<file path="config.mk">
export PLATFORM = ihp-sg13g2
export DESIGN_NAME = ej32_boot_loader
export DESIGN_NICKNAME = d
export VERILOG_FILES = /design/src/rtl/ej32_pkg.sv /design/src/rtl/ej32_boot_loader.sv
export SDC_FILE = /design/constraint.sdc
export NUM_CORES = 1
export LEC_CHECK = 0
export ABC_AREA = 1
export BUFFER_PORTS_ARGS = -buffer_cell sg13g2_buf_2
export CAP_MARGIN = 40
export CORE_UTILIZATION = 58
export DETAILED_ROUTE_END_ITERATION = 8
export GPL_TIMING_DRIVEN = 0
export PLACE_DENSITY_LB_ADDON = 0.08
export SLEW_MARGIN = 40
export SYNTH_ARGS = -nofsm -noshare
export SYNTH_HDL_FRONTEND = slang
export SYNTH_SLANG_ARGS = --single-unit
</file>
<file path="constraint.sdc">
create_clock -name clk -period 3.7 [get_ports clk]
set_input_delay 1.11 -clock clk [delete_from_list [all_inputs] [get_ports clk]]
set_output_delay 1.11 -clock clk [all_outputs]
set_load 0.05 [all_outputs]
</file>
<file path="src/rtl/ej32_pkg.sv">
// rtl/ej32_pkg.sv - shared eJ32 boot loader types and constants
package ej32_pkg;

    typedef enum logic [1:0] {
        HDR_HI = 2'd0,
        HDR_LO = 2'd1,
        COPY   = 2'd2,
        DONE   = 2'd3
    } boot_state_e;

    localparam int          HDR_BYTES    = 2;
    localparam logic [31:0] DEF_DST_BASE = 32'h0000_0000;
    localparam logic [15:0] DEF_MAX_LEN  = 16'h1000;

endpackage

</file>
<file path="src/rtl/ej32_boot_loader.sv">
// rtl/ej32_boot_loader.sv - copies a length-prefixed boot ROM image into RAM
// and holds the core until the copy and its additive checksum are complete.
module ej32_boot_loader
    import ej32_pkg::*;
#(
    parameter logic [31:0] DST_BASE = DEF_DST_BASE,
    parameter logic [15:0] MAX_LEN  = DEF_MAX_LEN
) (
    input  logic        clk,
    input  logic        rst_n,
    input  logic        reload,
    output logic [31:0] rom_a,
    input  logic [7:0]  rom_d,
    output logic [31:0] ram_a,
    output logic [7:0]  ram_d,
    output logic        ram_we,
    output logic        cpu_hold,
    output logic        done,
    output logic        err,
    output logic [7:0]  csum
);

    boot_state_e state_q, state_d;
    logic [31:0] rom_a_q, rom_a_d;
    logic [31:0] ram_a_q, ram_a_d;
    logic [7:0]  ram_d_q, ram_d_d;
    logic        ram_we_q, ram_we_d;
    logic        err_q, err_d;
    logic [7:0]  csum_q, csum_d;
    logic [7:0]  len_hi_q, len_hi_d;
    logic [15:0] len_q, len_d;
    logic [15:0] cnt_q, cnt_d;
    logic [15:0] hdr_len;

    always_comb begin
        state_d  = state_q;
        rom_a_d  = rom_a_q;
        ram_a_d  = ram_a_q;
        ram_d_d  = ram_d_q;
        ram_we_d = 1'b0;
        err_d    = err_q;
        csum_d   = csum_q;
        len_hi_d = len_hi_q;
        len_d    = len_q;
        cnt_d    = cnt_q;
        hdr_len  = {len_hi_q, rom_d};

        case (state_q)
            HDR_HI: begin
                rom_a_d = rom_a_q + 32'd1;
                // ROM data is one cycle behind the address; byte 0 is valid once rom_a has reached 1.
                if (rom_a_q == 32'(HDR_BYTES - 1)) begin
                    len_hi_d = rom_d;
                    state_d  = HDR_LO;
                end
            end
            HDR_LO: begin
                rom_a_d = rom_a_q + 32'd1;
                cnt_d   = 16'd0;
                state_d = COPY;
                if (hdr_len > MAX_LEN) begin
                    len_d = MAX_LEN;
                    err_d = 1'b1;
                end else begin
                    len_d = hdr_len;
                end
            end
            COPY: begin
                rom_a_d = rom_a_q + 32'd1;
                if (cnt_q == len_q) begin
                    state_d = DONE;
                end else begin
                    ram_we_d = 1'b1;
                    ram_a_d  = DST_BASE + {16'd0, cnt_q};
                    ram_d_d  = rom_d;
                    csum_d   = csum_q + rom_d;
                    cnt_d    = cnt_q + 16'd1;
                end
            end
            DONE: begin
                if (reload) begin
                    state_d = HDR_HI;
                    rom_a_d = 32'd0;
                    ram_a_d = DST_BASE;
                    csum_d  = 8'd0;
                    err_d   = 1'b0;
                    cnt_d   = 16'd0;
                end
            end
            default: state_d = HDR_HI;
        endcase
    end

    always_ff @(posedge clk or negedge rst_n) begin
        if (!rst_n) begin
            state_q  <= HDR_HI;
            rom_a_q  <= 32'd0;
            ram_a_q  <= DST_BASE;
            ram_d_q  <= 8'd0;
            ram_we_q <= 1'b0;
            err_q    <= 1'b0;
            csum_q   <= 8'd0;
            len_hi_q <= 8'd0;
            len_q    <= 16'd0;
            cnt_q    <= 16'd0;
        end else begin
            state_q  <= state_d;
            rom_a_q  <= rom_a_d;
            ram_a_q  <= ram_a_d;
            ram_d_q  <= ram_d_d;
            ram_we_q <= ram_we_d;
            err_q    <= err_d;
            csum_q   <= csum_d;
            len_hi_q <= len_hi_d;
            len_q    <= len_d;
            cnt_q    <= cnt_d;
        end
    end

    assign rom_a    = rom_a_q;
    assign ram_a    = ram_a_q;
    assign ram_d    = ram_d_q;
    assign ram_we   = ram_we_q;
    assign err      = err_q;
    assign csum     = csum_q;
    assign done     = (state_q == DONE);
    assign cpu_hold = (state_q != DONE);

endmodule

</file>
==> flow_metrics.env, run 1 <==
export IMPL_crit_fanout=8
export IMPL_die_h_um=161
export IMPL_antenna_cells=0
export IMPL_clk_pin_slew_ns=0.04
export IMPL_synth_area_leader_cell="dfrbpq_1"
export IMPL_htreeDepth=4
export IMPL_cts_setup_buffers=0
export IMPL_vias=4468
export IMPL_fill_cells=784
export IMPL_hp_class="reg2reg"
export IMPL_synthTopCellsByArea="dfrbpq_1, nand2_1, o21ai_1"
export IMPL_clockRootBuffer="buf_4"
export IMPL_clock_sinks=105
export IMPL_post_cts_resized=0
export IMPL_dieArea_sq_um=26100
export IMPL_fin_util_pct=68.8
export IMPL_drive_gt1_share_pct=14.4
export IMPL_whs_ns=0.288
export IMPL_ir_drop_uv=4620
export IMPL_fmax_mhz=385
export IMPL_rsz0062_at_grt="false"
export IMPL_n_tap_cell=0
export IMPL_grt_pass1_wl_um=29600
export IMPL_finalSetupTns_ns=0
export IMPL_cts_buffers=17
export IMPL_slew_violations=0
export IMPL_arrival_ns=1.48
export IMPL_first_iter_violations=298
export IMPL_yosys_warnings=1
export IMPL_route_detailed_drc=0
export IMPL_outcome="finished, violations left"
export IMPL_start_kind="flip-flop"
export IMPL_min_period_ns=2.59
export IMPL_drv_fanout=1
export IMPL_coreArea_sq_um=15700
export IMPL_start_util_pct=59.2
export IMPL_violations="fanout limit"
export IMPL_setup_violations_final=0
export IMPL_yosysUniqueCellTypes=27
export IMPL_die_x_um=161
export IMPL_nNetsFinal=758
export IMPL_drt_first_pass_iters=4
export IMPL_ys_seq_elements=105
export IMPL_critical_path_class="reg2out"
export IMPL_cts_hold_buffers=0
export IMPL_seq_area_frac_synth_pct=55.4
export IMPL_ant_nets=0
export IMPL_grt_usage_pct=9.73
export IMPL_hold_viol=0
export IMPL_ios=95
export IMPL_cellPowerDensity_nw_per_um2=231
export IMPL_hpwl_um=14600
export IMPL_via_per_inst=5.94
export IMPL_multi_input_area_sq_um=3420
export IMPL_grt_max_degree=17
export IMPL_r2r_slack_ns=1.54
export IMPL_cap_violations=0
export IMPL_yosysTopAreaCellShare_pct=55.4
export IMPL_rows=33
export IMPL_crit_required_ns=2.59
export IMPL_wirelength_um=18400
export IMPL_worstMarginPinSlew_ns=0.349
export IMPL_synth_ff_type="dfrbpq_1"
export IMPL_clk_latency_ns=0.33
export IMPL_grt_pass1_vias=4530
export IMPL_skew_ns=0.00344
export IMPL_drt_wirelength_per_cell_um=24.5
export IMPL_portBuffers=78
export IMPL_antenna_found_initial=0
export IMPL_cp_end_kind="output port"
export IMPL_period_share_pct=70.1
export IMPL_ys_top_cells_by_count="dfrbpq_1, nand2_1, inv_1, o21ai_1, nor2_1"
export IMPL_cts_tree="done"
export IMPL_grt_ovfl_total=0
export IMPL_max_slew_margin_pct=86.1
export IMPL_seqCellArea_sq_um=5140
export IMPL_gp_congestion=0.502
export IMPL_cts_path_max_buffers=2
export IMPL_synth_area_sq_um=9280
export IMPL_synthCells=598
export IMPL_synth_most_common_cell="dfrbpq_1"
export IMPL_syn_avg_cell_area_sq_um=15.5
export IMPL_synthToLayoutAreaGrowth_pct=16.3
export IMPL_leakage_nw=363
worst max-delay path, stage by stage (launching register included):
cell and delay, ns:
dfrbpq_1 0.21, nand2_1 0.13, buf_1 0.13, buf_1 0.20
buf_1 0.14, buf_1 0.16, buf_2 0.19
metrics by stage:
step           worst slack [ns]  instances  cell area [sq um]  power [mW]
2_1_floorplan              1.30        613               9390        1.80
3_3_place_gp              0.887        691              10100        1.89
3_5_place_dp              0.960        728              10400        1.90
4_1_cts                    1.10        752              10800        2.50
5_1_grt                   0.983        752              10800        2.58
6_report                   1.11        752              10800        2.49
cells in the final DEF, fill, tap and decap left out, types with 2 or more instances in the layout:
master and instances:
buf_2 79, nor3_2 9, nand2b_1 5, nor2_1 50, nor4_1 13, buf_1 67, and2_1 2, nor3_1 17
a22oi_1 11, xor2_1 19, nor2b_1 6, a21oi_1 48, inv_1 90, nand4_1 13, o21ai_1 60, a21o_1 3
nand2_1 90, dfrbpq_1 105, buf_8 17, tielo 16, nand3_1 25
routing by layer:
layer	routed length (um)	vias to the layer above	part of all wire (%)	GRT usage, %
Metal1	-	2341	-	-
Metal2	10200	2019	56	26.0
Metal3	7440	108	40	14.3
Metal4	735	0	4.0	0
Metal5	0	-	0	0
sequential cells by signal, summed over array words and instances, names as in the netlist:
signal    flops
cnt_q        16
len_hi_q      8
ram_a        16
rom_a        32
ram_d         8
len_q        13
ram_we        1
err           1
csum          8
state_q       2
kinds of logic (layout without fill, tap and decap cells):
logic type,Yosys count,in the layout,synth area share [%]
AND/OR/NAND/NOR,233,233,21.3
AO/OA/AOI/OAI,123,123,12.4
buffers and inverters,116,255,7.64
flip-flops,105,105,55.4
XOR/XNOR,20,20,3.13
other,1,16,0.0782
final timing paths:
check                      startpoint         to  depth (start not counted)
setup / recovery           state_q[1]   cpu_hold                          6
hold reg to reg             ram_a[12]  ram_a[12]                          2
max in group asynchronous       rst_n   ram_a[3]                          4
setup reg to reg             cnt_q[6]   cnt_q[8]                         15
hold / removal              ram_a[12]  ram_a[12]                          2
min in group asynchronous       rst_n    csum[4]                          3
layout make-up:
type | count | share of cell area [%]
flip-flops and latches | 105 | 47.6
clock inverters | 7 | 0.353
plain buffers | 32 | 2.32
clock buffers | 17 | 3.63
tie cells | 16 | 1.08
repair buffers | 115 | 9.04
inverters | 84 | 4.25
multi-input cells | 376 | 31.7
power by group:
| part | total, mW | switching (mW) | internal [mW] |
|---|---|---|---|
| logic | 0.310 | 0.214 | 0.0957 |
| clock network | 0.608 | 0.275 | 0.332 |
| registers | 1.58 | 0.0324 | 1.54 |
(Power assumes the default switching activity.)
==> run 2: changes to the inputs <==
Settings changed: CORE_UTILIZATION 58 to 56.
Clock period 3.7 ns to 2.39 ns, I/O delays scaled along.
==> run 2 against run 1 <==
Against the previous run:
- clock skew increased by 0.0037 ns
- largest power group unchanged
- via count hardly changed
- routed wire length grew 2.7%
- flip-flop and latch count did not move
- clock power up 54%
- the run still ends with fanout limit unresolved
- critical path type unchanged
- largest cell class unchanged
- global-route usage is essentially flat
- die area grew 2.8%
- count of clock-buffer cells in the layout stayed put
- register-to-register slack worse by 1.3 ns
- highest routed layer unchanged
- design area rose by 0.17%
- cell count increased by 0.13%
- first-iteration DRC count up 12%
==> flow_metrics.env, run 2 (synthesized netlist as in run 1, its figures left out) <==
export IMPL_outcome="finished, violations left"
export IMPL_violations="fanout limit"
export IMPL_grt_usage_pct=9.75
export IMPL_slew_violations=0
export IMPL_use_metal3_pct=14.6
export IMPL_clock_sinks=105
export IMPL_ir_drop_uv=3060
export IMPL_final_cells=753
export IMPL_layout_common_cells="dfrbpq_1, nand2_1, inv_1"
export IMPL_clk_pin_slew_ns=0.04
export IMPL_timing_final_ws_setup_ns=0.201
export IMPL_htreeDepth=4
export IMPL_via_per_inst=5.94
export IMPL_n_tap_cell=0
export IMPL_cts_tree="done"
export IMPL_cts_buffers=17
export IMPL_grtUsagemetal4_pct=0
export IMPL_grt_max_degree=17
export IMPL_critical_path_class="reg2out"
export IMPL_fmax_mhz=457
export IMPL_place_inst=728
export IMPL_drv_fanout=1
export IMPL_wirelength_um=18900
export IMPL_top_usage_layer="Metal2"
export IMPL_start_kind="flip-flop"
export IMPL_max_slew_margin_pct=83.8
export IMPL_p_seq_share_pct=63.2
export IMPL_vias=4472
export IMPL_drt_wirelength_per_cell_um=25.1
export IMPL_fin_util_pct=67.6
export IMPL_clock_power_share_pct=24.3
export IMPL_antenna_found_initial=0
export IMPL_route_detailed_drc=0
export IMPL_worstMarginPinSlew_ns=0.406
export IMPL_clockRootBuffer="buf_4"
export IMPL_rsz0062_at_grt="false"
export IMPL_synthToLayoutAreaGrowth_pct=16.5
export IMPL_rows=33
export IMPL_grt_pass1_vias=4496
export IMPL_period_share_pct=91.6
export IMPL_coreArea_sq_um=16000
export IMPL_arrival_ns=1.47
export IMPL_grt_pass1_wl_um=29600
export IMPL_design_area_sq_um=10800
export IMPL_start_util_pct=58.1
export IMPL_use_metal2_pct=25.6
export IMPL_die_x_um=164
export IMPL_cp_end_kind="output port"
export IMPL_dp_slack_ns=0.0743
export IMPL_skew_ns=0.00711
export IMPL_ios=95
export IMPL_cellPowerDensity_nw_per_um2=357
export IMPL_cts_path_max_buffers=2
export IMPL_leakage_nw=378
export IMPL_crit_fanout=8
export IMPL_first_iter_violations=334
export IMPL_final_common_cell="dfrbpq_1"
export IMPL_min_period_ns=2.19
export IMPL_nNetsFinal=759
export IMPL_cap_violations=0
export IMPL_hold_viol=0
export IMPL_gp_congestion=0.538
export IMPL_setup_violations_final=0
export IMPL_die_h_um=164
export IMPL_multi_input_area_sq_um=3430
export IMPL_dr_wl_metal4_um=523
export IMPL_power_switching_mw=0.804
export IMPL_switching_share_pct=20.8
export IMPL_p_int_mw=3.05
export IMPL_dpl_instance_area_sq_um=10400
export IMPL_largest_register_ffs=32
export IMPL_whs_ns=0.286
export IMPL_hp_class="reg2reg"
export IMPL_hpwl_um=15100
export IMPL_fill_cells=816
export IMPL_seqCellArea_sq_um=5140
export IMPL_dieArea_sq_um=26800
export IMPL_grt_ovfl_total=0
export IMPL_drive_gt1_share_pct=14.7
export IMPL_ant_nets=0
export IMPL_combPwrFrac_pct=12.4
export IMPL_wl_metal3_um=8050
export IMPL_crit_required_ns=1.67
export IMPL_clk_latency_ns=0.34
export IMPL_cts_hold_buffers=0
export IMPL_wl_metal2_um=10300
export IMPL_portBuffers=78
export IMPL_drt_first_pass_iters=4
export IMPL_antenna_cells=0
[run 2: changes by cell type in the layout (fill, tap and decap cells not counted)]
cell,before,now
buf_2,79,81
buf_1,67,66
nor3_1,17,16
nor3_2,9,10
[run 2: path summary, 6_finish.rpt]
path / start / endpoint / slack (ns) / cells past startpoint
max: state_q[1] / cpu_hold / 0.20 / 6
min: ram_d[5] / ram_d[5] / 0.29 / 2
max reg2reg: cnt_q[6] / ram_a[11] / 0.23 / 14
min reg2reg: ram_d[5] / ram_d[5] / 0.29 / 2
max in group asynchronous: rst_n / len_q[7] / 0.93 / 5
min in group asynchronous: rst_n / csum[7] / 0.75 / 2
[run 2: final cells by class]
| type | instances | share of cell area [%] |
|---|---|---|
| Buffer | 32 | 2.32 |
| Clock buffer | 17 | 3.62 |
| Clock inverter | 7 | 0.352 |
| Inverter | 84 | 4.24 |
| Multi-Input combinational cell | 376 | 31.7 |
| Sequential cell | 105 | 47.6 |
| Tie cell | 16 | 1.07 |
| Timing Repair Buffer | 116 | 9.13 |
[run 2: power by group through the flow]
stage	Clock (mW)	Sequential [mW]	Combinational, mW
after floorplan	0	2.59	0.200
after global placement	0	2.46	0.457
after detailed placement	0	2.46	0.479
after CTS	0.955	2.44	0.482
after global routing	1.02	2.45	0.524
final	0.938	2.44	0.480
[run 2: what timing repair did]
action	in CTS	in global routing
gates resized for setup	0	3
endpoints found under the setup margin	0	10
setup buffers	0	1
[run 2: worst max-delay path: stages (launching register included)]
cell      delay, ns
dfrbpq_1       0.21
nand2_1        0.13
buf_1          0.13
buf_1          0.19
buf_1          0.13
buf_1          0.16
buf_2          0.19
[run 2: stage by stage]
stage | power [mW] | TNS [ns]
detailed placement | 2.94 | 0
floorplan | 2.79 | 0
global placement | 2.92 | -0.139
finish | 3.86 | 0
CTS | 3.88 | 0
global route | 3.99 | 0
[run 2: per-layer routing]
| layer | part of all wire (%) | vias up |
|---|---|---|
| Metal5 | 0 | - |
| Metal4 | 2.8 | 0 |
| Metal3 | 43 | 97 |
| Metal2 | 55 | 2043 |
| Metal1 | - | 2332 |
==> run 3: changes to the inputs <==
Settings changed: RECOVER_POWER from default to 25.
==> run 3 against run 2 <==
Against the previous run:
- the flow still finishes with violations (fanout limit)
- power hardly changed
- first-iteration DRC count did not move
- largest cell class unchanged
- global-route usage stayed put
- design area barely moved
- critical endpoint unchanged
- core utilization is essentially flat
- clock power barely moved
- worst hold slack is the same
- clock skew did not move
- setup slack is the same
==> flow_metrics.env, run 3 (synthesized netlist as in run 1, its figures left out) <==
export IMPL_outcome="finished, violations left"
export IMPL_ant_nets=0
export IMPL_drive_gt1_share_pct=14.6
export IMPL_start_util_pct=58.1
export IMPL_nNetsFinal=759
export IMPL_htreeDepth=4
export IMPL_rsz0062_at_grt="false"
export IMPL_p_int_mw=3.05
export IMPL_drv_fanout=1
export IMPL_crit_end="cpu_hold"
export IMPL_ios=95
export IMPL_hold_viol=0
export IMPL_portBuffers=78
export IMPL_die_x_um=164
export IMPL_r2r_slack_ns=0.23
export IMPL_fmax_mhz=457
export IMPL_reg2reg_from="cnt_q[6]"
export IMPL_antenna_cells=0
export IMPL_whs_ns=0.286
export IMPL_synthToLayoutAreaGrowth_pct=16.5
export IMPL_crit_required_ns=1.67
export IMPL_grt_pass1_wl_um=29600
export IMPL_final_common_cell="dfrbpq_1"
export IMPL_finalSetupTns_ns=0
export IMPL_clk_latency_ns=0.34
export IMPL_period_share_pct=91.6
export IMPL_max_slew_margin_pct=83.8
export IMPL_drt_first_pass_iters=4
export IMPL_start_kind="flip-flop"
export IMPL_p_seq_share_pct=63.2
export IMPL_violations="fanout limit"
export IMPL_coreArea_sq_um=16000
export IMPL_arrival_ns=1.47
export IMPL_dieArea_sq_um=26800
export IMPL_grt_ovfl_total=0
export IMPL_clock_power_share_pct=24.3
export IMPL_cp_startpoint="state_q[1]"
export IMPL_critical_path_class="reg2out"
export IMPL_rows=33
export IMPL_n_tap_cell=0
export IMPL_cts_path_max_buffers=2
export IMPL_crit_fanout=8
export IMPL_largest_register_ffs=32
export IMPL_worstMarginPinSlew_ns=0.406
export IMPL_cap_violations=0
export IMPL_clock_sinks=105
export IMPL_rr_worst_depth=14
export IMPL_drt_wirelength_per_cell_um=25.1
export IMPL_ir_drop_uv=3060
export IMPL_clockRootBuffer="buf_4"
export IMPL_cts_hold_buffers=0
export IMPL_cts_buffers=17
export IMPL_hpwl_um=15100
export IMPL_power_switching_mw=0.804
export IMPL_r2r_end="ram_a[11]"
export IMPL_cts_tree="done"
export IMPL_fill_cells=816
export IMPL_leakage_nw=378
export IMPL_route_detailed_drc=0
export IMPL_setup_violations_final=0
export IMPL_clk_pin_slew_ns=0.04
export IMPL_grt_pass1_vias=4496
export IMPL_antenna_found_initial=0
export IMPL_layout_common_cells="dfrbpq_1, nand2_1, inv_1"
export IMPL_gp_congestion=0.538
export IMPL_cp_end_kind="output port"
export IMPL_via_per_inst=5.94
export IMPL_cellPowerDensity_nw_per_um2=357
export IMPL_combPwrFrac_pct=12.4
export IMPL_hp_class="reg2reg"
export IMPL_switching_share_pct=20.8
export IMPL_vias=4472
export IMPL_worstHoldStart="ram_d[5]"
export IMPL_slew_violations=0
export IMPL_first_iter_violations=334
export IMPL_grt_max_degree=17
export IMPL_skew_ns=0.00711
export IMPL_min_period_ns=2.19
export IMPL_wirelength_um=18900
export IMPL_die_h_um=164
export IMPL_grt_usage_pct=9.75
==> run 3: layout make-up <==
type                       instances  area [sq um]  share of cell area, %
timing repair buffer             116           985                   9.11
inverter                          84           459                   4.25
clock inverter                     7          38.1                  0.352
clock buffer                      17           392                   3.62
buffer                            32           250                   2.32
multi-input combinational        376          3430                   31.7
sequential                       105          5140                   47.6
tie                               16           116                   1.07
==> run 3: worst min-delay path by stage <==
| stage | endpoint | slack, ns | depth (start not counted) |
|---|---|---|---|
| after floorplan | len_hi_q[6] | 0.27 | 2 |
| after global placement | ram_a[8] | 0.28 | 2 |
| after detailed placement | ram_d[5] | 0.28 | 2 |
| after CTS | ram_d[5] | 0.29 | 2 |
| after global routing | ram_a[2] | 0.30 | 2 |
| final | ram_d[5] | 0.29 | 2 |
==> run 3: metrics by stage <==
stage / power, mW / worst slack [ns] / cells / util, % / cell area [sq um]
floorplan: 2.79 / 0.388 / 613 / - / 9390
global placement: 2.92 / -0.110 / 691 / 63.2 / 10100
detailed placement: 2.94 / 0.0743 / 728 / 64.8 / 10400
CTS: 3.88 / 0.0520 / 752 / 67.5 / 10800
global route: 3.99 / 0.00748 / 753 / 67.6 / 10800
finish: 3.86 / 0.201 / 753 / 67.6 / 10800
==> run 3: per-layer routing <==
| layer | global-route usage, % | wire length [um] | vias to the layer above |
|---|---|---|---|
| Metal1 | - | - | 2332 |
| Metal2 | 25.6 | 10300 | 2043 |
| Metal3 | 14.6 | 8050 | 97 |
| Metal4 | 0 | 523 | 0 |
| Metal5 | 0 | 0 | - |
==> run 3: what timing repair did <==
item | in CTS | in global routing
setup endpoints to repair | 0 | 10
resized for setup | 0 | 3
setup buffers | 0 | 1
==> run 3: critical path, cell delays in order (launching register included) <==
cell and delay [ns]:
dfrbpq_1 0.21, nand2_1 0.13, buf_1 0.13, buf_1 0.19
buf_1 0.13, buf_1 0.16, buf_2 0.19
==> run 3: power by group through the flow <==
| stage | Combinational, mW | Sequential, mW | Clock, mW |
|---|---|---|---|
| 6_report | 0.480 | 2.44 | 0.938 |
| 3_5_place_dp | 0.479 | 2.46 | 0 |
| 3_3_place_gp | 0.457 | 2.46 | 0 |
| 4_1_cts | 0.482 | 2.44 | 0.955 |
| 5_1_grt | 0.524 | 2.45 | 1.02 |
| 2_1_floorplan | 0.200 | 2.59 | 0 |
